**src/rtl/am25ls377_ldarb.sv**
```systemverilog
// am25ls377_ldarb: arbitrates four requesters onto one shared bus feeding four
// enable-loaded octal registers. Define AM25LS377_LDARB_RR_EN for round-robin, else fixed priority.
`default_nettype none

module am25ls377_ldarb #(
    parameter int WIDTH = 8
) (
    input  logic               clk,
    input  logic               rst_,
    input  logic [3:0]         req,
    input  logic [7:0]         addr,
    input  logic [4*WIDTH-1:0] din,
    output logic [WIDTH-1:0]   d,
    output logic [3:0]         e_,
    output logic [3:0]         ack,
    output logic               busy
);

    typedef enum logic [1:0] {
        S_IDLE = 2'd0,
        S_LOAD = 2'd1,
        S_ACK  = 2'd2
    } state_t;

    state_t           state_q, state_d;
    logic [WIDTH-1:0] d_q, d_d;
    logic [3:0]       e_q, e_d;
    logic [3:0]       ack_q, ack_d;
    logic             busy_q, busy_d;
    logic [1:0]       grant_q, grant_d;
    logic [1:0]       win_idx;
    logic             win_valid;

`ifdef AM25LS377_LDARB_RR_EN
    logic [1:0] ptr_q, ptr_d;
    logic [1:0] cand;

    // Scan farthest-first so the index closest to the pointer overrides.
    always_comb begin
        win_valid = 1'b0;
        win_idx   = ptr_q;
        cand      = ptr_q;
        for (int k = 3; k >= 0; k--) begin
            cand = ptr_q + 2'(k);
            if (req[cand]) begin
                win_valid = 1'b1;
                win_idx   = cand;
            end
        end
    end

    always_comb begin
        ptr_d = ptr_q;
        if (state_q == S_IDLE && win_valid) begin
            ptr_d = win_idx + 2'd1;
        end
    end

    always_ff @(posedge clk or negedge rst_) begin
        if (!rst_) begin
            ptr_q <= 2'd0;
        end else begin
            ptr_q <= ptr_d;
        end
    end
`else
    always_comb begin
        win_valid = 1'b0;
        win_idx   = 2'd0;
        for (int k = 3; k >= 0; k--) begin
            if (req[k]) begin
                win_valid = 1'b1;
                win_idx   = 2'(k);
            end
        end
    end
`endif

    always_comb begin
        state_d = state_q;
        d_d     = d_q;
        e_d     = 4'b1111;
        ack_d   = 4'b0000;
        grant_d = grant_q;
        case (state_q)
            S_IDLE: begin
                if (win_valid) begin
                    state_d = S_LOAD;
                    d_d     = din[WIDTH*win_idx +: WIDTH];
                    e_d     = ~(4'b0001 << addr[2*win_idx +: 2]);
                    grant_d = win_idx;
                end
            end
            S_LOAD: begin
                state_d = S_ACK;
                ack_d   = 4'b0001 << grant_q;
            end
            S_ACK: begin
                state_d = S_IDLE;
            end
            default: begin
                state_d = S_IDLE;
            end
        endcase
        busy_d = (state_d != S_IDLE);
    end

    always_ff @(posedge clk or negedge rst_) begin
        if (!rst_) begin
            state_q <= S_IDLE;
            d_q     <= '0;
            e_q     <= 4'b1111;
            ack_q   <= 4'b0000;
            busy_q  <= 1'b0;
            grant_q <= 2'd0;
        end else begin
            state_q <= state_d;
            d_q     <= d_d;
            e_q     <= e_d;
            ack_q   <= ack_d;
            busy_q  <= busy_d;
            grant_q <= grant_d;
        end
    end

    assign d    = d_q;
    assign e_   = e_q;
    assign ack  = ack_q;
    assign busy = busy_q;

endmodule

`default_nettype wire

```
**config.mk**
```make
export PLATFORM = asap7
export DESIGN_NAME = am25ls377_ldarb
export DESIGN_NICKNAME = d
export VERILOG_FILES = /design/src/rtl/am25ls377_ldarb.sv
export SDC_FILE = /design/constraint.sdc
export NUM_CORES = 1
export LEC_CHECK = 0
export BUFFER_PORTS_ARGS = -buffer_cell BUFx4_ASAP7_75t_R
export CORE_ASPECT_RATIO = 0.7
export CORE_MARGIN = 1
export CORE_UTILIZATION = 25
export CORNER = BC
export DETAILED_ROUTE_END_ITERATION = 6
export SLEW_MARGIN = 20
export SYNTH_ARGS = -nofsm -noshare
export SYNTH_HDL_FRONTEND = slang
export SYNTH_SLANG_ARGS = --single-unit
```
**constraint.sdc**
```tcl
# times in ps, capacitances in fF
create_clock -name clk -period 165 [get_ports clk]
set_input_delay 33 -clock clk [delete_from_list [all_inputs] [get_ports clk]]
set_output_delay 33 -clock clk [all_outputs]
set_load 5 [all_outputs]
```
* Yosys cells after proc, flatten, opt, wreduce, memory -nomap -nowiden
Index checks and enable logic that the tools add are counted. Widths: inputs -> output; s select.
Storage, ports and cells: word-level logic and storage cells 28, flip-flop bits (word level) 21, input bits 46
Operators by class: muxes and demuxes 13, bitwise logic cells 1, equal/unequal tests 1, reductions and logical operators 3, shift-type cells 4
Operator list (count):
- $shiftx 32x6->8 | 1
- $mux 4 | 3
- $mux 2 | 5
- $shiftx 8x4->2 | 1
- $shl 1x2->4 const A | 2
- $mux 1 | 4
- $not 4->4 | 1
- $pmux 2 s2 | 1
- $eq 2x1->1 const B | 1
- $logic_not 2->1 | 1
- $reduce_and 2->1 | 1
- $reduce_bool 2->1 | 1

* Longest topological paths before layout
Gate-level depths: netlist of run 1.
depth in word-level cells 9, mapped depth 6

* Worst setup path after synthesis of run 1
No wires, ideal clock.
kind input to register, from input port req[1], to register d_q[0] (netlist: d[0]), library setup time 14.9 ps, buffers on the path 2, required time 150.1 ps, cell stages on the path 5, slack 15.8 ps, data arrival time 134.2 ps, cells stage by stage BUFx6f > OR4x2 > NAND2x2 > BUFx3 > AO221x1
Between the ends: word-level cells in the longest chain between the ends 3, elaborated cells on any way between the ends 6, those cells by class shift: 1; mux: 4; reduce/logical: 1
Ends and longest elaborated chain:
- start, declared | line 10 | input logic [3:0] req,
- $mux 2 / $mux 1 (equally long branches) (2 in a row) | line 71 | if (req[k]) begin
- $shiftx 32x6->8 / $reduce_and 2->1 (equally long branches)
- end signal, assigned | line 111 | d_q <= '0;
- end signal, assigned | line 118 | d_q <= d_d;
- end, declared | line 26 | logic [WIDTH-1:0] d_q, d_d;
Several ways; a longest one is shown, not always the timed one. A chain may end at the register's enable or synchronous reset.

* Worst setup path in the final report of run 1
from register state_q[0], to register d_q[0] (netlist: d[0])
Between the ends: word-level cells in the longest chain between the ends 2
Ends and longest elaborated chain:
- start, declared | line 25 | state_t state_q, state_d;
- start signal, assigned | line 117 | state_q <= state_d;
- $logic_not 2->1 | line 85 | case (state_q)
- $reduce_and 2->1 (no line)
Every way passes these cells.

==> results.cfg, run 1 <==
[detailed_routing]
drt_iter0_drc = 24
firstDrtPassIters = 2
vias = 1436
post_drt_via_cell_ratio = 5.52
drc = 0
wirelength_um = 415
wl_per_cell_um = 1.60
antenna_left = 0

[synthesis]
synth_cell_type_count = 24
yosys-top-cells-count = 24 x INVx1, 21 x DFFASRHQNx1, 12 x AO21x1
synth_compound_area_frac = 0.292
synth_area_leaders = DFFASRHQNx1 47%, AO21x1 6.3%, INVx1 6.3%, OA21x2 6.1%, AO32x1 5.6%
yosysSeqAreaShare = 0.474
ys_warn_count = 1
netlist_area_um2 = 16.8
ys_dominant_reg_cell = DFFASRHQNx1
yosys.area_share.simple = 0.144
synth_comb_area_leader = compound AO/OA/AOI/OAI gates
yosysMostFrequentCell = INVx1
yosysTopAreaCellShare = 0.474
syn_area_per_cell_um2 = 0.141
synth_fa_ha_area_frac = 0
ys_ff_latch = 21
yosysTopAreaCell = DFFASRHQNx1
synth_xor_xnor_area_share = 0
syn_inst = 119
async_flop_share = 1.00

[setup_path]
setup.worst_path.end_class = flop
arrival_ps = 180
crit_buf_inv = 0
path_class = reg -> reg
crit_path_max_fanout = 8
crit_required_ps = 188
path_depth = 4
critPathLaunchType = flop
crit_family = simple AND/OR/NAND/NOR gates
cp_slowest_cell = DFFASRHQNx1
reg2reg_depth = 4
crit_chain = AND2x2 > AND3x1 > AO32x1 > AO221x1
slowest_delay_ps = 50

[timing]
tightest_slew_ps = 46.8
max_slew_margin = 0.854
fin_crit_ps = 158
max_freq_mhz = 6350
setup_viol = 0
hold_ws_ps = 10.5
finalCritPeriodShare = 0.955
slew_viol_final = 0
rsz0062_at_grt = false
setup_tns_ps = 0
hold_viol = 0
fin_worst_skew_ps = 1.95

[die]
coreArea_um2 = 65.6
start_util = 0.256
die_w_um = 11.8
rows = 25
top_level_ports = 63
fp.dieH_um = 8.85
die_area_um2 = 104

[finish]
diodes = 0
drive_gt1_frac = 0.481
syn_to_final_growth_pct = 56.5
fin_nets = 257
final_util = 0.400
fin_cells = 260

[clock_tree]
cts_tree = built
clk_pin_slew_worst_paths_ps = 27
cts-root-buf = BUFx2
cts_resized = 0
htreeDepth = 1
cts_sinks = 21
clock_latency_ps = 34
numCtsBuffers = 3
cts_buffer_depth = 2

[power]
finalPower_mw = 0.987
ir_drop_mv = 9.76
leakage_nw = 13.6
power_density_nw_per_um2 = 37600

[grt]
grt_use_m2 = 0.110
grt_start_max_net_pins = 22
grt_pass1_vias = 1455
m4_usage = 0.0363
grt_busiest_layer = M2
track_usage = 0.0495
overflow = 0
grt_use_m3 = 0.0757
grt_pass1_wl_um = 649

[min_path]
min_path_type = in -> async

[flow_run]
drv_cap = 0

[placed_design]
dpl.cell_count = 254
io_buffer_count = 62
dpl.hpwl_um = 348
place_congestion = 0.567

[outcome]
outcome = completed
==> layer usage <==
metal	up-vias	wire, um
M1	580	-
M2	713	169
M3	106	154
M4	37	58
M5	0	33
M6	0	0
M7	-	0
==> per-stage QoR <==
step	cell area, um^2	worst slack [ps]
floorplan	17.7	15.8
finish	26.3	7.48
global placement	25.6	0.721
global route	26.3	1.78
detailed placement	25.6	-1.55
CTS	26.2	5.16
==> path summary, 6_finish.rpt <==
path | from | end | slack [ps]
worst min register to register | grant_q[1]$_DFFE_PN0P_ | ack[0]$_DFF_PN0_ | 45
worst min-delay path | rst_ | d[4]$_DFFE_PN0P_ | 10
max in group asynchronous | rst_ | e_[1]$_DFF_PN1_ | 123
min in group clk | din[5] | d[5]$_DFFE_PN0P_ | 26
worst max-delay path | state_q[0]$_DFF_PN0_ | d[0]$_DFFE_PN0P_ | 7
worst max register to register | state_q[0]$_DFF_PN0_ | d[0]$_DFFE_PN0P_ | 7
==> power by group <==
group,switching [mW],total [mW],internal [mW]
combinational,0.277,0.542,0.265
sequential,0.0318,0.319,0.287
clock,0.0598,0.126,0.0658
total,0.369,0.987,0.618
==> timing repair <==
action	4_1_cts	5_1_grt
setup endpoints to repair	0	3
setup buffers	0	0
hold buffers	1	0
endpoints found under the hold margin	2	0
==> area by class of cell <==
class | count | area, um^2
clock buffer | 4 | 0.452
fill | 336 | 39.4
inverter | 25 | 1.14
multi-input combinational | 70 | 7.41
sequential | 21 | 7.96
tap | 50 | 1.46
tie | 21 | 0.919
timing repair buffer | 69 | 6.93
==> cell families (layout without fill, tap and decap cells) <==
family / Yosys count / in the layout
compound gates: 43 / 43
buf+inv: 28 / 98
flops: 21 / 21
other cells: 1 / 21
simple gates: 26 / 27
==> worst register-to-register path: cells and delay by family (launching register included) <==
kind	cells	stage delay, ps
DFF	1	50
AOI/OAI and AO/OA	2	39
and+or+nand+nor	2	57
==> registers in the layout (all words and copies together), names as in the netlist <==
name,count
d,8
ack,4
e_,4
grant_q,2
state_q,2
busy,1
==> cell usage in the layout, fill, tap and decap left out, types with 5 or more instances in the layout <==
master	synthesis	final
AO21x1	12	12
INVx1	24	24
DFFASRHQNx1	21	21
AND3x1	5	5
BUFx3	2	6
NAND2x1	4	5
TIEHIx1	1	21
BUFx4	0	62
OA22x2	5	5
OA21x2	10	10
AO32x1	8	8
AO221x1	5	5
No activity file was read; power rests on OpenSTA's default activity.
==> inputs of run 2 (changes only) <==
Settings changed: CAP_MARGIN set to 20, PLACE_DENSITY set to 0.54.
==> results.cfg, run 2 (synthesized netlist as in run 1, its figures left out) <==
[clock_tree]
clk_pin_slew_worst_paths_ps = 27
clock_latency_ps = 34
cts_tree = built
cts_setup_buffers = 0
htreeDepth = 1
cts-root-buf = BUFx2
cts_resized = 0
cts_sinks = 21
cts_hold_buffers = 0
numCtsBuffers = 3
cts_buffer_depth = 2

[setup_path]
crit_path_max_fanout = 10
r2r_end = d[0]$_DFFE_PN0P_
cp_slowest_cell = DFFASRHQNx1
reg2reg_depth = 4
crit_chain = AND2x2 > NAND2x2 > BUFx3 > AO221x1
r2r_start = state_q[1]$_DFF_PN0_
setup.worst_path.end_class = flop
critPathLaunchType = flop
path_class = reg -> reg
crit_buf_inv = 1
slowest_delay_ps = 46
reg2reg_slack_ps = 13
arrival_ps = 174
crit_family = simple AND/OR/NAND/NOR gates
crit_required_ps = 187

[timing]
max_freq_mhz = 6600
max_slew_margin = 0.848
rsz0062_at_grt = false
fin_crit_ps = 152
hold_viol = 0
finalCritPeriodShare = 0.919
tightest_slew_ps = 48.6
setup_tns_ps = 0
slew_viol_final = 0
fin_worst_skew_ps = 2.41
setup_viol = 0

[finish]
design_area_um2 = 26.9
final_common_cell = BUFx4
largest_reg_flops = 8
final_cell_mix = 62 x BUFx4, 24 x INVx1, 21 x DFFASRHQNx1, 21 x TIEHIx1, 12 x AO21x1
fin_nets = 262
syn_to_final_growth_pct = 60.1
drive_gt1_frac = 0.498
diodes = 0
final_util = 0.410

[grt]
grt_pass1_vias = 1507
grt_start_max_net_pins = 22
track_usage = 0.0512
overflow = 0
grt_pass1_wl_um = 678

[die]
rows = 25
top_level_ports = 63
die_area_um2 = 104
fp.dieH_um = 8.85
start_util = 0.256
coreArea_um2 = 65.6
die_w_um = 11.8

[detailed_routing]
firstDrtPassIters = 3
drc = 0
post_drt_via_cell_ratio = 5.52
wirelength_um = 418
wl_per_cell_um = 1.58
antenna_left = 0
drt_iter0_drc = 68
vias = 1464

[flow_run]
drv_cap = 0

[placed_design]
dpl.hpwl_um = 367
dpl_cell_area_um2 = 26.3
place_congestion = 0.514
io_buffer_count = 62

[power]
power_density_nw_per_um2 = 37000
ir_drop_mv = 10.9
finalPower_mw = 0.994
leakage_nw = 14.2

[outcome]
outcome = completed

[min_path]
min_path_type = in -> async
==> run 2: cell types whose count changed in the layout (fill, tap and decap cells not counted), sizes merged <==
cell / delta
BUF: +6
NAND2: -1
==> run 2: layer usage <==
layer	wire length [um]	vias up	track usage
M3	171	89	0.0863
M7	0	-	0
M6	0	0	0
M1	-	589	-
M4	36	41	0.0183
M5	36	0	0.0298
M2	173	745	0.119
==> run 2: worst reg2reg max path, stage delays in order, from the launching register on <==
cell and delay, ps:
DFFASRHQNx1 46, AND2x2 25, NAND2x2 25, BUFx3 22, AO221x1 21
==> run 2: final cells by class <==
type / count / area, um^2
Tie cell: 21 / 0.919
Timing Repair Buffer: 75 / 7.63
Multi-Input combinational cell: 69 / 7.32
Clock buffer: 4 / 0.452
Fill cell: 349 / 38.7
Sequential cell: 21 / 7.96
Inverter: 25 / 1.14
Tap cell: 50 / 1.46
==> run 2: per-stage QoR <==
stage,hold slack (ps),instances,setup slack (ps)
6_report,12.2,265,13.4
5_1_grt,11.3,265,6.91
4_1_cts,0.673,264,12.4
3_5_place_dp,42.4,260,1.35
3_3_place_gp,42.3,260,2.01
2_1_floorplan,7.21,139,15.8
==> run 2: worst max-delay path by stage <==
stage	start	to	slack, ps	depth (start not counted)
global route	state_q[1]$_DFF_PN0_	d[7]$_DFFE_PN0P_	7	4
CTS	state_q[1]$_DFF_PN0_	d[7]$_DFFE_PN0P_	12	4
floorplan	req[1]	d[0]$_DFFE_PN0P_	16	5
finish	state_q[1]$_DFF_PN0_	d[0]$_DFFE_PN0P_	13	4
global placement	req[1]	e_[0]$_DFF_PN1_	2	6
detailed placement	req[0]	d[7]$_DFFE_PN0P_	1	5
==> run 2: where the power goes <==
| group | leakage (nW) | total (mW) | switching (mW) | internal [mW] |
|---|---|---|---|---|
| clock network | 0.359 | 0.125 | 0.0594 | 0.0658 |
| logic | 11.4 | 0.552 | 0.278 | 0.275 |
| registers | 2.42 | 0.316 | 0.0290 | 0.287 |
| total | 14.2 | 0.994 | 0.366 | 0.628 |
==> inputs of run 3 (changes only) <==
Settings changed: BUFFER_PORTS_ARGS -buffer_cell BUFx4_ASAP7_75t_R to unset, DONT_BUFFER_PORTS set to 1, PLACE_DENSITY 0.54 to 0.46.
==> results.cfg, run 3 (synthesized netlist as in run 1, its figures left out) <==
[outcome]
outcome = completed

[finish]
design_area_um2 = 19.6
ff_latch_area_um2 = 7.96
fin_nets = 190
syn_to_final_growth_pct = 16.5
drive_gt1_frac = 0.245
final_cell_mix = 24 x INVx1, 21 x DFFASRHQNx1, 21 x TIEHIx1
diodes = 0
fin_cells = 193
final_util = 0.298
multi_input_area_um2 = 7.32
final_common_cell = INVx1
largest_reg_flops = 8
nFillCells = 323

[die]
die_w_um = 11.8
die_area_um2 = 104
top_level_ports = 63
fp.dieH_um = 8.85
rows = 25
coreArea_um2 = 65.6
start_util = 0.256

[power]
switching_power_mw = 0.342
switching_share = 0.406
p_comb_frac = 0.473
seqPwrFrac = 0.377
power_density_nw_per_um2 = 43100
internal_power_mw = 0.500
ir_drop_mv = 8.07
clkPwrFrac = 0.150
leakage_nw = 8.24

[flow_run]
drv_cap = 0

[placed_design]
io_buffer_count = 0
dpl_cell_area_um2 = 18.8
dpl.hpwl_um = 329
place_ws_ps = 7.49
place_congestion = 0.562
dpl.cell_count = 186

[setup_path]
path_class = reg -> reg
crit_required_ps = 188
reg2reg_depth = 5
critPathLaunchType = flop
arrival_ps = 177
setup.worst_path.end_class = flop
crit_path_max_fanout = 8

[grt]
grt_pass1_vias = 1165
grt_start_max_net_pins = 22
track_usage = 0.0462
grt_pass1_wl_um = 598
overflow = 0

[timing]
finalWorstSetupSlack_ps = 10.7
max_slew_margin = 0.782
slew_viol_final = 0
setup_tns_ps = 0
hold_viol = 0
rsz0062_at_grt = false
fin_worst_skew_ps = 2.66
setup_viol = 0
max_freq_mhz = 6480
fin_crit_ps = 154
tightest_slew_ps = 69.7
finalCritPeriodShare = 0.935

[detailed_routing]
drc = 0
antenna_left = 0
post_drt_via_cell_ratio = 6.31
wl_per_cell_um = 2.05
vias = 1218
drt_iter0_drc = 30
wirelength_um = 395
firstDrtPassIters = 4

[clock_tree]
clk_pin_slew_worst_paths_ps = 27
cts_buffer_depth = 2
numCtsBuffers = 3
cts_tree = built
cts_sinks = 21
htreeDepth = 1
cts_resized = 0
clock_latency_ps = 35
cts-root-buf = BUFx2

[min_path]
min_path_type = in -> async
[run 3: per-stage QoR]
stage | hold slack (ps) | power [mW]
after floorplan | 7.21 | 0.675
after global routing | 1.47 | 0.870
final | 3.50 | 0.842
after detailed placement | 13.6 | 0.702
after CTS | 4.23 | 0.830
after global placement | 13.9 | 0.698
[run 3: routing by layer]
| metal | track usage | wire length (um) |
|---|---|---|
| M2 | 0.100 | 142 |
| M3 | 0.0766 | 159 |
| M4 | 0.0289 | 61 |
| M5 | 0.0237 | 32 |
| M6 | 0 | 0 |
| M7 | 0 | 0 |
[run 3: path summary, 6_finish.rpt]
kind | start | to | slack [ps]
worst max-delay path | state_q[1]$_DFF_PN0_ | d[5]$_DFFE_PN0P_ | 11
worst min-delay path | rst_ | d[3]$_DFFE_PN0P_ | 4
worst max register to register | state_q[1]$_DFF_PN0_ | d[5]$_DFFE_PN0P_ | 11
worst min register to register | grant_q[1]$_DFFE_PN0P_ | ack[0]$_DFF_PN0_ | 48
max in group asynchronous | rst_ | e_[0]$_DFF_PN1_ | 126
min in group clk | din[10] | d[2]$_DFFE_PN0P_ | 9
[run 3: area by class of cell]
| cell class | count | area share |
|---|---|---|
| clock buffers | 4 | 0.0231 |
| inverters | 25 | 0.0582 |
| multi-input cells | 69 | 0.374 |
| flip-flops and latches | 21 | 0.407 |
| well taps | 50 | 0.0746 |
| tie cells | 21 | 0.0470 |
| repair buffers | 3 | 0.0157 |
[run 3: repair_timing]
action / CTS / global route
setup endpoints to repair: 0 / 1
setup buffers: 0 / 2
endpoints found under the hold margin: 21 / 0
hold buffers: 1 / 0
[run 3: power groups by stage]
stage / combinational (mW) / clock [mW] / sequential, mW
floorplan: 0.353 / 0 / 0.323
global placement: 0.371 / 0 / 0.328
detailed placement: 0.376 / 0 / 0.326
CTS: 0.381 / 0.129 / 0.320
global route: 0.416 / 0.134 / 0.321
finish: 0.398 / 0.126 / 0.317
[run 3: critical path: stages (launching register included)]
cell and delay, ps:
DFFASRHQNx1 47, AND2x2 26, NAND2x2 17, INVx4 12, OA21x2 17, AO32x1 18
